### src/rtl/ex_mem_pipe_reg.sv
// EX/MEM pipeline register with valid bit, stall hold, flush bubble and saturating event counters.
// Latency: 1 cycle from EX_* inputs to MEM_* outputs; counters update on the same edge.
// Backpressure: stall holds every stage field; flush overrides stall and loads a bubble.
module ex_mem_pipe_reg #(
   parameter int XLEN    = 64,
   parameter int RADDR_W = 5,
   parameter int F3_W    = 3,
   parameter int CNT_W   = 16
) (
   input  logic               clk,
   input  logic               rst_n,
   input  logic               stall,
   input  logic               flush,
   input  logic               cnt_clr,
   input  logic               EX_valid,
   input  logic               EX_MemtoReg,
   input  logic               EX_RegWrite,
   input  logic               EX_MemRead,
   input  logic               EX_MemWrite,
   input  logic               EX_Branch,
   input  logic               EX_Jump,
   input  logic               EX_zero,
   input  logic               EX_s_less,
   input  logic               EX_u_less,
   input  logic [XLEN-1:0]    EX_PCSum,
   input  logic [XLEN-1:0]    EX_ALUresult,
   input  logic [XLEN-1:0]    EX_RegData2,
   input  logic [F3_W-1:0]    EX_funct3,
   input  logic [RADDR_W-1:0] EX_rdReg,
   output logic               MEM_valid,
   output logic               MEM_MemtoReg,
   output logic               MEM_RegWrite,
   output logic               MEM_MemRead,
   output logic               MEM_MemWrite,
   output logic               MEM_Branch,
   output logic               MEM_Jump,
   output logic               MEM_zero,
   output logic               MEM_s_less,
   output logic               MEM_u_less,
   output logic [XLEN-1:0]    MEM_PCSum,
   output logic [XLEN-1:0]    MEM_ALUresult,
   output logic [XLEN-1:0]    MEM_RegData2,
   output logic [F3_W-1:0]    MEM_funct3,
   output logic [RADDR_W-1:0] MEM_rdReg,
   output logic [CNT_W-1:0]   stall_cnt,
   output logic [CNT_W-1:0]   flush_cnt
);

   typedef struct packed {
      logic               valid;
      logic               memtoreg;
      logic               regwrite;
      logic               memread;
      logic               memwrite;
      logic               branch;
      logic               jump;
      logic               zero;
      logic               s_less;
      logic               u_less;
      logic [XLEN-1:0]    pcsum;
      logic [XLEN-1:0]    aluresult;
      logic [XLEN-1:0]    regdata2;
      logic [F3_W-1:0]    funct3;
      logic [RADDR_W-1:0] rdreg;
   } stage_t;

   localparam logic [CNT_W-1:0] CNT_ONE = {{(CNT_W-1){1'b0}}, 1'b1};

   stage_t           r_stage;
   stage_t           w_stage_nxt;
   logic [CNT_W-1:0] r_stall_cnt;
   logic [CNT_W-1:0] r_flush_cnt;
   logic             w_stall_evt;

   // A flush counts only as a flush, never also as a stall.
   assign w_stall_evt = stall & ~flush;

   // Next stage contents: flush clears everything, stall holds, otherwise load with
   // control bits gated by EX_valid so a bubble can never write memory or registers.
   always_comb begin
      w_stage_nxt = r_stage;
      if (flush) begin
         w_stage_nxt = '0;
      end else if (!stall) begin
         w_stage_nxt.valid     = EX_valid;
         w_stage_nxt.memtoreg  = EX_MemtoReg & EX_valid;
         w_stage_nxt.regwrite  = EX_RegWrite & EX_valid;
         w_stage_nxt.memread   = EX_MemRead  & EX_valid;
         w_stage_nxt.memwrite  = EX_MemWrite & EX_valid;
         w_stage_nxt.branch    = EX_Branch   & EX_valid;
         w_stage_nxt.jump      = EX_Jump     & EX_valid;
         w_stage_nxt.zero      = EX_zero;
         w_stage_nxt.s_less    = EX_s_less;
         w_stage_nxt.u_less    = EX_u_less;
         w_stage_nxt.pcsum     = EX_PCSum;
         w_stage_nxt.aluresult = EX_ALUresult;
         w_stage_nxt.regdata2  = EX_RegData2;
         w_stage_nxt.funct3    = EX_funct3;
         w_stage_nxt.rdreg     = EX_rdReg;
      end
   end

   // Stage register; reset clears to a bubble immediately.
   always_ff @(posedge clk or negedge rst_n) begin
      if (!rst_n) begin
         r_stage <= '0;
      end else begin
         r_stage <= w_stage_nxt;
      end
   end

   // Stall counter: clear wins over increment, saturates at all-ones.
   always_ff @(posedge clk or negedge rst_n) begin
      if (!rst_n) begin
         r_stall_cnt <= '0;
      end else if (cnt_clr) begin
         r_stall_cnt <= '0;
      end else if (w_stall_evt && (r_stall_cnt != {CNT_W{1'b1}})) begin
         r_stall_cnt <= r_stall_cnt + CNT_ONE;
      end
   end

   // Flush counter: clear wins over increment, saturates at all-ones.
   always_ff @(posedge clk or negedge rst_n) begin
      if (!rst_n) begin
         r_flush_cnt <= '0;
      end else if (cnt_clr) begin
         r_flush_cnt <= '0;
      end else if (flush && (r_flush_cnt != {CNT_W{1'b1}})) begin
         r_flush_cnt <= r_flush_cnt + CNT_ONE;
      end
   end

   assign MEM_valid     = r_stage.valid;
   assign MEM_MemtoReg  = r_stage.memtoreg;
   assign MEM_RegWrite  = r_stage.regwrite;
   assign MEM_MemRead   = r_stage.memread;
   assign MEM_MemWrite  = r_stage.memwrite;
   assign MEM_Branch    = r_stage.branch;
   assign MEM_Jump      = r_stage.jump;
   assign MEM_zero      = r_stage.zero;
   assign MEM_s_less    = r_stage.s_less;
   assign MEM_u_less    = r_stage.u_less;
   assign MEM_PCSum     = r_stage.pcsum;
   assign MEM_ALUresult = r_stage.aluresult;
   assign MEM_RegData2  = r_stage.regdata2;
   assign MEM_funct3    = r_stage.funct3;
   assign MEM_rdReg     = r_stage.rdreg;
   assign stall_cnt     = r_stall_cnt;
   assign flush_cnt     = r_flush_cnt;

endmodule
### config.mk
export PLATFORM = ihp-sg13g2
export DESIGN_NAME = ex_mem_pipe_reg
export DESIGN_NICKNAME = d
export VERILOG_FILES = /design/src/rtl/ex_mem_pipe_reg.sv
export SDC_FILE = /design/constraint.sdc
export NUM_CORES = 1
export LEC_CHECK = 0
export BUFFER_PORTS_ARGS = -buffer_cell sg13g2_buf_2
export CORE_MARGIN = 35
export CORE_UTILIZATION = 33
export DETAILED_ROUTE_END_ITERATION = 7
export PLACE_DENSITY_LB_ADDON = 0.2
export SYNTH_ARGS = -nofsm -noshare
export SYNTH_HDL_FRONTEND = slang
export SYNTH_SLANG_ARGS = --single-unit
### constraint.sdc
create_clock -name clk -period 1.6 [get_ports clk]
set_clock_uncertainty 0.2 [all_clocks]
set_input_delay 0.16 -clock clk [delete_from_list [all_inputs] [get_ports clk]]
set_output_delay 0.16 -clock clk [all_outputs]
set_load 0.03 [all_outputs]
After elaboration in Yosys (flattened, before gate mapping). Cells that the tools add are included.

Add/subtract/negate cells: 2. Equality and inequality tests: 3. Mux-type cells: 6. Reductions and logical operators: 4. Bitwise logic cells: 8.

Operators by type and width (number): 2-to-1 mux 210 bit (2); 2-to-1 mux 16 bit (4); adder 16 x 1 -> 16 bit, second input constant (2); != test 16 bit, second input constant (2); AND 1 bit (7); nonzero test 2 bit (2); logical AND 1 bit (2); != test 2 x 1 -> 1 bit, second input constant (1); inverter 1 bit (1).

Output and inout port bits: 242. Logic and storage cells: 40. Bits of input ports: 215. Bits in registers: 242.

Logic depth before layout (Yosys ltp). Gate-level depths: netlist (run 1).

Depth in word-level cells: 5. Gate-level depth with buffers: 6. Gate-level depth less buffers: 4.

Worst setup path before layout (run 1). Ideal clock, no wire load.

Kind: register to register. Start: reg r_flush_cnt[6] (netlist: flush_cnt[6]). End: reg r_flush_cnt[11] (netlist: flush_cnt[11]). Required time: 1.278 ns. Setup time: 0.122 ns. Buffers on the path: 1. Arrival time: 1.046 ns. Period minus slack after synthesis: 1.368 ns. Cell stages (with the launch flop): 6. Path slack: 0.232 ns. Cells stage by stage: dfrbpq_1 -> nand4_1 -> or3_1 -> buf_4 -> nor4_2 -> mux2_1.

Cells in the longest elaborated chain, start to end: 3. Elaborated cells between the ends (all ways): 6. Those cells by class: add/sub (1); eq/ne (1); mux (2); reduce/logical (2).

Ends and longest elaborated chain: start: declaration (line 72) `logic [CNT_W-1:0] r_flush_cnt;`; start signal: assignment (line 130) `r_flush_cnt <= r_flush_cnt + CNT_ONE;`; adder 16 x 1 -> 16 bit / != test 16 bit (equally long branches) (line 130, 129); 2-to-1 mux 16 bit / logical AND 1 bit (equally long branches) (line 129) `end else if (flush && (r_flush_cnt != {CNT_W{1'b1}})) begin`; 2-to-1 mux 16 bit / nonzero test 2 bit (equally long branches).

Several ways; a longest one is shown, not always the timed one. The select of a mux whose other input is x is not followed. A chain may end at the register's enable or synchronous reset.

Worst setup path in the final report (run 1).
Start: in flush. End: reg r_stage, in the netlist MEM_rdReg[4].

Cells in the longest elaborated chain, start to end: 1. Elaborated cells between the ends (all ways): 2. Those cells by class: eq/ne (1); mux (1).

Ends and longest elaborated chain: start: declaration (line 13) `input logic flush,`; != test 2 x 1 -> 1 bit (no source line) / 2-to-1 mux 210 bit (equally long branches); end signal: assignment (line 108) `r_stage <= w_stage_nxt;`; end: declaration (line 69) `stage_t r_stage;`.

Several ways; a longest one is shown, not always the timed one.

==> out/qor_table.md, run 1 <==
| Item | Value |
|:---|:---|
| Worst min-delay path class | input pin to flip-flop |
| Prevailing post-synth register cell | sg13g2_dfrbpq_1 |
| Final hold vios | 0 |
| Final min period | 1.50 ns |
| Critical Path Sink | MEM_rdReg[4] |
| PwrDens | 524 nW/um2 |
| Count of warnings emitted by yosys | 1 |
| Number of levels in the clock H-tree | 3 |
| Avg Synthesized Cell Area | 17.5 um2 |
| Number of placed cells counting well taps | 1656 |
| Syn Nets | 1325 |
| # clock sinks | 242 |
| Sequential cell area fraction in the yosys report | 61.0% |
| Area growth syn-to-layout | 52.3% |
| Core region area | 57700 um2 |
| Clock latency reported for the late side of the worst-skew pair | 0.29 ns |
| Setup repair after global routing missed its margin | false |
| Final net count | 2133 |
| Share of cells above drive strength 1 | 28.1% |
| Final antenna-violating net count | 0 |
| Initial DRC count | 729 |
| CP Max Fanout | 8 |
| Row count | 63 |
| Cts repair resizes | 0 |
| First-pass GRT wire length | 91.0 mm |
| Number of global-route vias before repair | 11300 |
| Finished Layout Cells | 1918 |
| Metal3 Resource Use GR | 12.7% |
| Maximum clock insertion buffer count | 3 |
| Post-CTS Setup Bufs | 0 |
| Routed length per placed instance | 33.8 um |
| Sequence of cells on the critical path | dlygate4sd3_1 -> buf_2 -> buf_1 -> buf_1 -> a21oi_1 -> dlygate4sd3_1 |
| Routed vias | 10800 |
| Clock root buffer | sg13g2_buf_8 |
| Die span in y | 313 um |
| Leakage power | 2.01 uW |
| Startpoint of the most critical register-to-register path | flush_cnt[6] |
| Total clock buffers created by CTS | 40 |
| Number of antenna violations at the first check in global routing | 0 |
| DIE AREA | 97700 um2 |
| Fmax | 668 MHz |
| Via-to-Cell Ratio | 5.63 |
| Endpoint of the worst-slack reg-to-reg timing path | flush_cnt[12] |
| Total global routing overflow | 0 |
| Data required, critical path | 1.57 ns |
| Layer carrying the most global-route usage | Metal2 |
| Synthesized area | 19400 um2 |
| Metal2 track demand over resource in global routing | 21.1% |
| Worst slew margin relative to its limit | 86.9% |
| Pins over their slew limit | 0 |
| Largest vdd supply drop | 5.39 mV |
| Clock transition at the registers of the reported paths | 0.03 ns |
| Launch point of the critical path | flush |
| Reg2Reg Setup Slack | 0.19 ns |
| Overall global routing resource usage | 8.27% |
| Arrival time at the worst endpoint | 1.47 ns |
| Least-Margin Pin Slew | 0.330 ns |
| Register-to-Register Path Depth | 4 |
| Placer's final routability congestion estimate | 0.604 |
| Sum of internal, switching and leakage power | 15500 uW |
| I/O pin cnt | 457 |
| Synth Instances | 1110 |
| Global routing usage on Metal4 | 0.159% |
| Tap cells | 0 |
| Total half-perimeter wirelength after legalization and detailed placement | 50.8 mm |
| Drc violations | 0 |
| Crit path capture type | flip-flop |
| Hold-fix buffers, CTS | 220 |
| Count of cell types in the netlist | 26 |
| Worst stage delay on the critical path | 0.39 ns |
| Final-report setup violation count | 0 |
| CP max stage cell | sg13g2_dlygate4sd3_1 |
| Post-route clock period utilization | 93.5% |
| Aggregate negative setup slack | 0 ns |
| Count of port buffers added during placement | 456 |
| Die W | 313 um |
| CTS tree | built |
| Worst Path Class, Setup | input pin to flip-flop |
| Max-capacitance violation count | 0 |
| Commonest non-fill, non-tap cell in the layout | sg13g2_buf_2 |
| Total of flip-flops plus latches after synthesis | 242 |
| # diodes | 0 |
| Initial cell density of the core | 33.7% |
| Run status | finished, final reports clean |
| Number of iterations in the first detailed-routing pass | 5 |
| Worst Hold Path Cells | 4 |
| Maximum number of pins on one net before global-route repair | 9 |
| Pins over their fanout limit | 0 |
| Most frequent cells in the layout | sg13g2_buf_2 (482), sg13g2_dfrbpq_1 (242), sg13g2_a21oi_1 (230) |
| Crit path launch type | input pin |
| Total wirelength of the detailed-routed design | 64.9 mm |
state kept, by name, indices dropped and copies added, names as in the netlist:
name           cells
MEM_ALUresult     64
MEM_Branch         1
MEM_Jump           1
MEM_MemRead        1
MEM_MemWrite       1
MEM_MemtoReg       1
MEM_PCSum         64
MEM_RegData2      64
MEM_RegWrite       1
MEM_funct3         3
MEM_rdReg          5
MEM_s_less         1
MEM_u_less         1
MEM_valid          1
MEM_zero           1
flush_cnt         16
stall_cnt         16
synth_stat cells (all sizes together), types with 7 or more instances:
library cell  number  share of area (%)
nand4              9               0.50
nor3              17               0.87
a21oi            230                 11
o21ai              8               0.37
nor4               9               0.73
inv                9               0.25
nand2b           205                9.6
nor2b             14               0.65
nand2            219                8.2
mux2               9               0.84
buf               86                3.7
nor2              26               0.99
dfrbpq           242                 61
nand3b             7               0.46
worst max-delay path, delay by kind of cell:
kind            cells  cell delay (ns)
buf+inv             5             1.26
compound gates      1             0.06
area by class of cell:
| cell class | count | area (um2) |
|---|---|---|
| Fill cell | 3160 | 28200 |
| Multi-Input combinational cell | 773 | 6790 |
| Inverter | 9 | 49.0 |
| Timing Repair Buffer | 852 | 9170 |
| Sequential cell | 242 | 11900 |
| Clock buffer | 42 | 1710 |
worst min path at each step:
| stage | end | start | slack [ns] |
|---|---|---|---|
| floorplan | MEM_ALUresult[0] | rst_n | 0.06 |
| global placement | MEM_ALUresult[33] | MEM_ALUresult[33] | 0.09 |
| detailed placement | MEM_PCSum[3] | MEM_PCSum[3] | 0.09 |
| CTS | MEM_PCSum[54] | stall | 0.05 |
| global route | MEM_PCSum[54] | stall | 0.06 |
| finish | MEM_PCSum[54] | stall | 0.05 |
layer usage:
metal	wire length [um]	share of wire [%]	up-vias
Metal5	8	0.012	-
Metal4	1460	2.3	2
Metal3	27800	43	175
Metal2	35600	55	5171
Metal1	-	-	5455
stage by stage:
stage	instance area [um2]	utilization (%)	hold slack, ns	worst slack [ns]
after floorplan	19400	-	0.0570	0.232
after global placement	24300	42.0	0.0866	0.225
after detailed placement	24300	42.0	0.0896	0.188
after CTS	29600	51.2	0.0547	0.0983
after global routing	29600	51.2	0.0596	0.0436
final	29600	51.2	0.0535	0.104
cells by family (layout without fill, tap and decap cells):
kind of cell / count (synthesis) / count (layout) / share of synthesized area (%)
and+or+nand+nor: 523 / 523 / 22.8
DFF: 242 / 242 / 61.0
AOI/OAI and AO/OA: 241 / 241 / 11.3
buffers and inverters: 95 / 903 / 3.99
muxes: 9 / 9 / 0.841
where the power goes:
part           total [uW]  switching (uW)  internal (uW)
clock                5230            1830           3400
combinational        1670             860            806
sequential           8600            93.5           8510
No activity file was read; power rests on OpenSTA's default activity.
==> inputs of run 2 (changes only) <==
--- a/config.mk
+++ b/config.mk
@@ -6,8 +6,8 @@
 export NUM_CORES = 1
 export LEC_CHECK = 0
 export BUFFER_PORTS_ARGS = -buffer_cell sg13g2_buf_2
-export CORE_MARGIN = 35
-export CORE_UTILIZATION = 33
+export CORE_UTILIZATION = 50
+export CTS_CLUSTER_SIZE = 8
 export DETAILED_ROUTE_END_ITERATION = 7
 export PLACE_DENSITY_LB_ADDON = 0.2
 export SYNTH_ARGS = -nofsm -noshare
==> out/qor_table.md, run 2 (same netlist as run 1, synthesis figures left out) <==
| Item | Value | Delta |
|:---|:---|:---|
| Clock root buffer | sg13g2_buf_8 |  |
| Total half-perimeter wirelength after legalization and detailed placement | 41.5 mm | -18% |
| Row count | 51 | -19% |
| Routed length per placed instance | 32.5 um | -4.0% |
| Worst stage delay on the critical path | 0.31 ns | -0.08 ns |
| Data required, critical path | 1.54 ns | -0.03 ns |
| Initial DRC count | 1157 | +59% |
| Maximum number of pins on one net before global-route repair | 9 | unchanged |
| Clock power share | 33.7% | about the same |
| Pins over their fanout limit | 0 | unchanged |
| Setup repair after global routing missed its margin | false |  |
| DIE AREA | 53900 um2 | -45% |
| PwrDens | 527 nW/um2 | +0.58% |
| Final hold vios | 0 | unchanged |
| First-pass GRT wire length | 91.2 mm | +0.21% |
| Arrival time at the worst endpoint | 1.34 ns | -0.13 ns |
| Total global routing overflow | 0 | unchanged |
| Post-route clock period utilization | 87.5% | -6.0 points |
| Clock transition at the registers of the reported paths | 0.03 ns | about the same |
| Number of levels in the clock H-tree | 3 | unchanged |
| Maximum clock insertion buffer count | 3 | unchanged |
| Crit path launch type | flip-flop |  |
| CP Max Fanout | 7 | -1 |
| Run status | finished, final reports clean |  |
| Aggregate negative setup slack | 0 ns | unchanged |
| I/O pin cnt | 457 | unchanged |
| Cell internal power dissipation | 12700 uW | about the same |
| Die span in y | 232 um | -26% |
| Pre-CTS setup slack | 0.140 ns | -0.0485 ns |
| Final antenna-violating net count | 0 | unchanged |
| CP max stage cell | sg13g2_nand4_1 |  |
| Area growth syn-to-layout | 51.6% |  |
| Worst Path Class, Setup | flip-flop to flip-flop |  |
| Hold-fix buffers, CTS | 218 | -0.91% |
| # clock sinks | 242 | unchanged |
| CTS tree | built |  |
| Layout filler cell count | 1394 | -56% |
| Crit path capture type | flip-flop |  |
| Routed vias | 11600 | +7.4% |
| Pins over their slew limit | 0 | unchanged |
| Number of global-route vias before repair | 11500 | +1.7% |
| Core region area | 37900 um2 | -34% |
| Switching fraction of total power | 18.1% | +0.17 points |
| Tap cells | 0 | unchanged |
| Clock latency reported for the late side of the worst-skew pair | 0.29 ns | about the same |
| Final min period | 1.40 ns | -0.0966 ns |
| Drc violations | 0 | unchanged |
| Cts repair resizes | 0 | unchanged |
| Leakage power | 0.830 uW | -59% |
| Total wirelength of the detailed-routed design | 61.9 mm | -4.6% |
| Net switching power | 2810 uW | +1.1% |
| Max-capacitance violation count | 0 | unchanged |
| Combinational fraction of design power | 10.8% | about the same |
| Count of port buffers added during placement | 456 | unchanged |
| Fmax | 714 MHz | +6.9% |
| Placer's final routability congestion estimate | 0.610 | +0.93% |
| Final-report setup violation count | 0 | unchanged |
| Overall global routing resource usage | 14.8% | +6.5 points |
| Number of iterations in the first detailed-routing pass | 5 | unchanged |
| Share of power burned in registers | 55.6% | about the same |
| Most frequent cells in the layout | sg13g2_buf_2 (472), sg13g2_dfrbpq_1 (242), sg13g2_a21oi_1 (230) |  |
| Final net count | 2121 | -0.56% |
| Post-layout util | 77.6% | +26 points |
| Worst slew margin relative to its limit | 87.4% | +0.54 points |
| Worst min-delay path class | input pin to flip-flop |  |
| Number of antenna violations at the first check in global routing | 0 | unchanged |
| Least-Margin Pin Slew | 0.316 ns | -0.0136 ns |
| Sequence of cells on the critical path | nand4_1 -> nor3_1 -> nor4_2 -> nor4_1 |  |
| Initial cell density of the core | 51.2% | +18 points |
| Share of cells above drive strength 1 | 27.7% | -0.40 points |
| Worst-case setup margin in the final layout | 0.200 ns | +0.0966 ns |
| Post-CTS Setup Bufs | 0 | unchanged |
| Hold Worst Slack | 0.0345 ns | -0.0189 ns |
| Total clock buffers created by CTS | 40 | unchanged |
| Largest vdd supply drop | 13.8 mV | +160% |
| # diodes | 0 | unchanged |
| Commonest non-fill, non-tap cell in the layout | sg13g2_buf_2 |  |
| Die W | 232 um | -26% |
| Via-to-Cell Ratio | 6.09 | +8.1% |
==> run 2: worst max-delay path: cells and delay by family, from the launching register on <==
family | cells | cell delay [ns]
DFF | 1 | 0.24
and+or+nand+nor | 4 | 0.81
==> run 2: final cells by class <==
class | count | area [um2] | area share (%)
Clock buffer | 42 | 1710 | 5.80
Timing Repair Buffer | 840 | 9040 | 30.7
Multi-Input combinational cell | 773 | 6790 | 23.1
Sequential cell | 242 | 11900 | 40.3
Inverter | 9 | 49.0 | 0.166
==> run 2: per-layer routing <==
metal / wire length [um] / part of all wire, % / vias to the layer above / global-route usage [%]
Metal1: - / - / 5448 / -
Metal3: 25700 / 42 / 571 / 21.1
Metal5: 17 / 0.027 / - / 0
Metal4: 4470 / 7.2 / 4 / 1.78
Metal2: 31700 / 51 / 5581 / 38.2
==> run 2: worst paths after layout <==
kind,from,end,slack [ns],cells past startpoint
min in group asynchronous,rst_n,flush_cnt[6],0.34,2
min reg2reg,MEM_MemtoReg,MEM_MemtoReg,0.10,2
max in group asynchronous,rst_n,MEM_RegData2[1],0.35,4
max,stall_cnt[8],stall_cnt[8],0.20,4
max reg2reg,stall_cnt[8],stall_cnt[8],0.20,4
min,flush,flush_cnt[2],0.03,4
==> run 2: stage by stage <==
step	total power (uW)	cell area [um2]	instances
after floorplan	9260	19400	1110
after global placement	9920	24200	1646
after detailed placement	9940	24200	1646
after CTS	15400	29400	1906
after global routing	15800	29400	1906
final	15500	29400	1906
==> run 2: power by group through the flow <==
stage               sequential [uW]  combinational (uW)  clock (uW)
finish                         8620                1670        5230
global route                   8630                1770        5440
CTS                            8610                1610        5190
detailed placement             8670                1270           0
global placement               8660                1260           0
floorplan                      8910                 357           0
==> inputs of run 3 (changes only) <==
--- a/config.mk
+++ b/config.mk
@@ -9,7 +9,9 @@
 export CORE_UTILIZATION = 50
 export CTS_CLUSTER_SIZE = 8
 export DETAILED_ROUTE_END_ITERATION = 7
+export GPL_TIMING_DRIVEN = 0
 export PLACE_DENSITY_LB_ADDON = 0.2
+export RECOVER_POWER = 25
 export SYNTH_ARGS = -nofsm -noshare
 export SYNTH_HDL_FRONTEND = slang
 export SYNTH_SLANG_ARGS = --single-unit
==> out/qor_table.md, run 3 (same netlist as run 1, synthesis figures left out) <==
| Item | Value | Delta |
|:---|:---|:---|
| Run status | finished, final reports clean |  |
| Die span in y | 232 um | unchanged |
| CP Max Fanout | 8 | +1 |
| Finished Layout Cells | 1942 | +1.9% |
| Crit path capture type | flip-flop |  |
| Least-Margin Pin Slew | 0.296 ns | -0.0197 ns |
| # diodes | 0 | unchanged |
| CTS tree | built |  |
| Net switching power | 2900 uW | +3.3% |
| Tap cells | 0 | unchanged |
| # clock sinks | 242 | unchanged |
| Leakage power | 0.815 uW | -1.8% |
| Critical path's most frequent cell | sg13g2_buf_1 |  |
| Switching fraction of total power | 18.6% | +0.52 points |
| Total wirelength of the detailed-routed design | 68.1 mm | +10% |
| CP max stage cell | sg13g2_buf_1 |  |
| Final min period | 1.56 ns | +0.160 ns |
| Max-capacitance violation count | 0 | unchanged |
| Combinational fraction of design power | 10.8% | about the same |
| Clock power share | 33.9% | +0.2 points |
| Sum of internal, switching and leakage power | 15600 uW | +0.36% |
| Maximum clock insertion buffer count | 3 | unchanged |
| Initial DRC count | 1061 | -8.3% |
| Worst slew margin relative to its limit | 88.2% | +0.79 points |
| Routed vias | 12100 | +4.3% |
| Via-to-Cell Ratio | 6.23 | +2.4% |
| Share of cells above drive strength 1 | 20.1% | -7.6 points |
| Clock root buffer | sg13g2_buf_8 |  |
| Total half-perimeter wirelength after legalization and detailed placement | 44.5 mm | +7.3% |
| Number of global-route vias before repair | 11800 | +3.5% |
| Setup repair after global routing missed its margin | false |  |
| Number of antenna violations at the first check in global routing | 0 | unchanged |
| Commonest non-fill, non-tap cell in the layout | sg13g2_buf_2 |  |
| Layout filler cell count | 1444 | +3.6% |
| Worst min-delay path class | input pin to flip-flop |  |
| Metal2 track demand over resource in global routing | 41.8% | +3.6 points |
| Number of levels in the clock H-tree | 3 | unchanged |
| Most frequent cells in the layout | sg13g2_buf_2 (334), sg13g2_buf_1 (313), sg13g2_dfrbpq_1 (242) |  |
| Area growth syn-to-layout | 51.7% | about the same |
| Die W | 232 um | unchanged |
| Arrival time at the worst endpoint | 1.51 ns | +0.17 ns |
| Pins over their fanout limit | 0 | unchanged |
| Worst stage delay on the critical path | 0.23 ns | -0.08 ns |
| Maximum number of pins on one net before global-route repair | 9 | unchanged |
| DIE AREA | 53900 um2 | unchanged |
| Drc violations | 0 | unchanged |
| Initial cell density of the core | 51.2% | unchanged |
| Final-report setup violation count | 0 | unchanged |
| Post-route clock period utilization | 97.5% | +10 points |
| Routed length per placed instance | 35.1 um | +8.1% |
| I/O pin cnt | 457 | unchanged |
| Final antenna-violating net count | 0 | unchanged |
| First-pass GRT wire length | 98.6 mm | +8.1% |
| Number of placed cells counting well taps | 1679 | +2.0% |
| Number of buffers and inverters on the critical path | 6 | +6 |
| Clock transition at the registers of the reported paths | 0.03 ns | about the same |
| Data required, critical path | 1.55 ns | about the same |
| Count of port buffers added during placement | 453 | -0.66% |
| Share of power burned in registers | 55.3% | -0.3 points |
| Final net count | 2157 | +1.7% |
| Cell internal power dissipation | 12700 uW | -0.28% |
| Worst Path Class, Setup | input pin to flip-flop |  |
| Placer's final routability congestion estimate | 0.597 | -2.1% |
| Crit path launch type | input pin |  |
| Row count | 51 | unchanged |
| Largest vdd supply drop | 13.0 mV | -6.3% |
| Layer carrying the most global-route usage | Metal2 |  |
| Core region area | 37900 um2 | unchanged |
| Pins over their slew limit | 0 | unchanged |
| Final hold vios | 0 | unchanged |
| Sequence of cells on the critical path | buf_4 -> buf_1 -> buf_1 -> buf_2 -> buf_1 -> buf_1 -> nand2_1 -> a21oi_1 |  |
| Number of iterations in the first detailed-routing pass | 5 | unchanged |
| Total global routing overflow | 0 | unchanged |
| Overall global routing resource usage | 16.2% | +1.4 points |
| Global routing usage on Metal4 | 3.00% | +1.2 points |
| Worst path top cell family by delay | buffers and inverters |  |
| Post-CTS Setup Bufs | 0 | unchanged |
| PwrDens | 529 nW/um2 | +0.30% |
| Total clock buffers created by CTS | 40 | unchanged |
| Fmax | 641 MHz | -10% |
| Clock latency reported for the late side of the worst-skew pair | 0.30 ns | about the same |
| Metal3 Resource Use GR | 22.5% | +1.4 points |
[run 3: cell count changes in the layout (fill, tap and decap cells not counted)]
cell	change
sg13g2_buf_1	+170
sg13g2_buf_2	-138
sg13g2_buf_4	+4
sg13g2_buf_8	-3
sg13g2_dlygate4sd3_1	+3
[run 3: worst paths after layout]
kind,slack (ns),cells after the start,end,startpoint
max,0.04,8,MEM_ALUresult[31],stall
min,0.03,3,stall_cnt[14],cnt_clr
max reg2reg,0.18,5,flush_cnt[10],flush_cnt[6]
min reg2reg,0.09,2,MEM_RegData2[36],MEM_RegData2[36]
max in group asynchronous,0.15,6,stall_cnt[0],rst_n
min in group asynchronous,0.22,3,MEM_PCSum[6],rst_n
[run 3: layer usage]
layer	vias to the layer above	part of all wire (%)	wire, um
Metal1	5525	-	-
Metal3	710	40	27500
Metal5	-	0.0059	4
Metal4	2	9.3	6370
Metal2	5870	50	34300
[run 3: power by group through the flow]
stage	logic [uW]	registers [uW]	clock network, uW
after CTS	1650	8600	5230
after floorplan	357	8910	0
after detailed placement	1300	8660	0
after global routing	1780	8630	5460
after global placement	1210	8720	0
final	1690	8610	5280
[run 3: metrics by stage]
step / setup TNS, ns / cell area [um2] / hold WS (ns) / setup slack (ns) / utilization (%)
after floorplan: 0 / 19400 / 0.0570 / 0.232 / -
after global placement: -464.28 / 23500 / 0.0871 / -2.01 / 62.0
after detailed placement: -17.01 / 24400 / 0.0879 / -0.201 / 64.3
after CTS: 0 / 29700 / 0.000732 / 0.107 / 78.3
after global routing: 0 / 29500 / 0.0112 / 0.00913 / 77.7
final: 0 / 29500 / 0.0301 / 0.0406 / 77.7
[run 3: worst reg2reg max path: stages, from the launching register on]
cell and delay, ns:
sg13g2_dfrbpq_1 0.24, sg13g2_nand4_1 0.23, sg13g2_or3_1 0.18, sg13g2_buf_4 0.10
sg13g2_nor3_1 0.15, sg13g2_mux2_1 0.19
[run 3: timing repair]
action | in CTS | in global routing
hold endpoints to repair | 212 | 0
setup endpoints to repair | 0 | 16
gates resized for setup | 0 | 2
hold buffers | 221 | 0
[run 3: layout make-up]
class / count / area, um2 / area share [%]
timing repair buffer: 790 / 8340 / 28.3
inverter: 9 / 49.0 / 0.166
clock buffer: 42 / 1710 / 5.80
multi-input combinational: 773 / 6790 / 23.1
sequential: 242 / 11900 / 40.2
buffer: 86 / 709 / 2.41
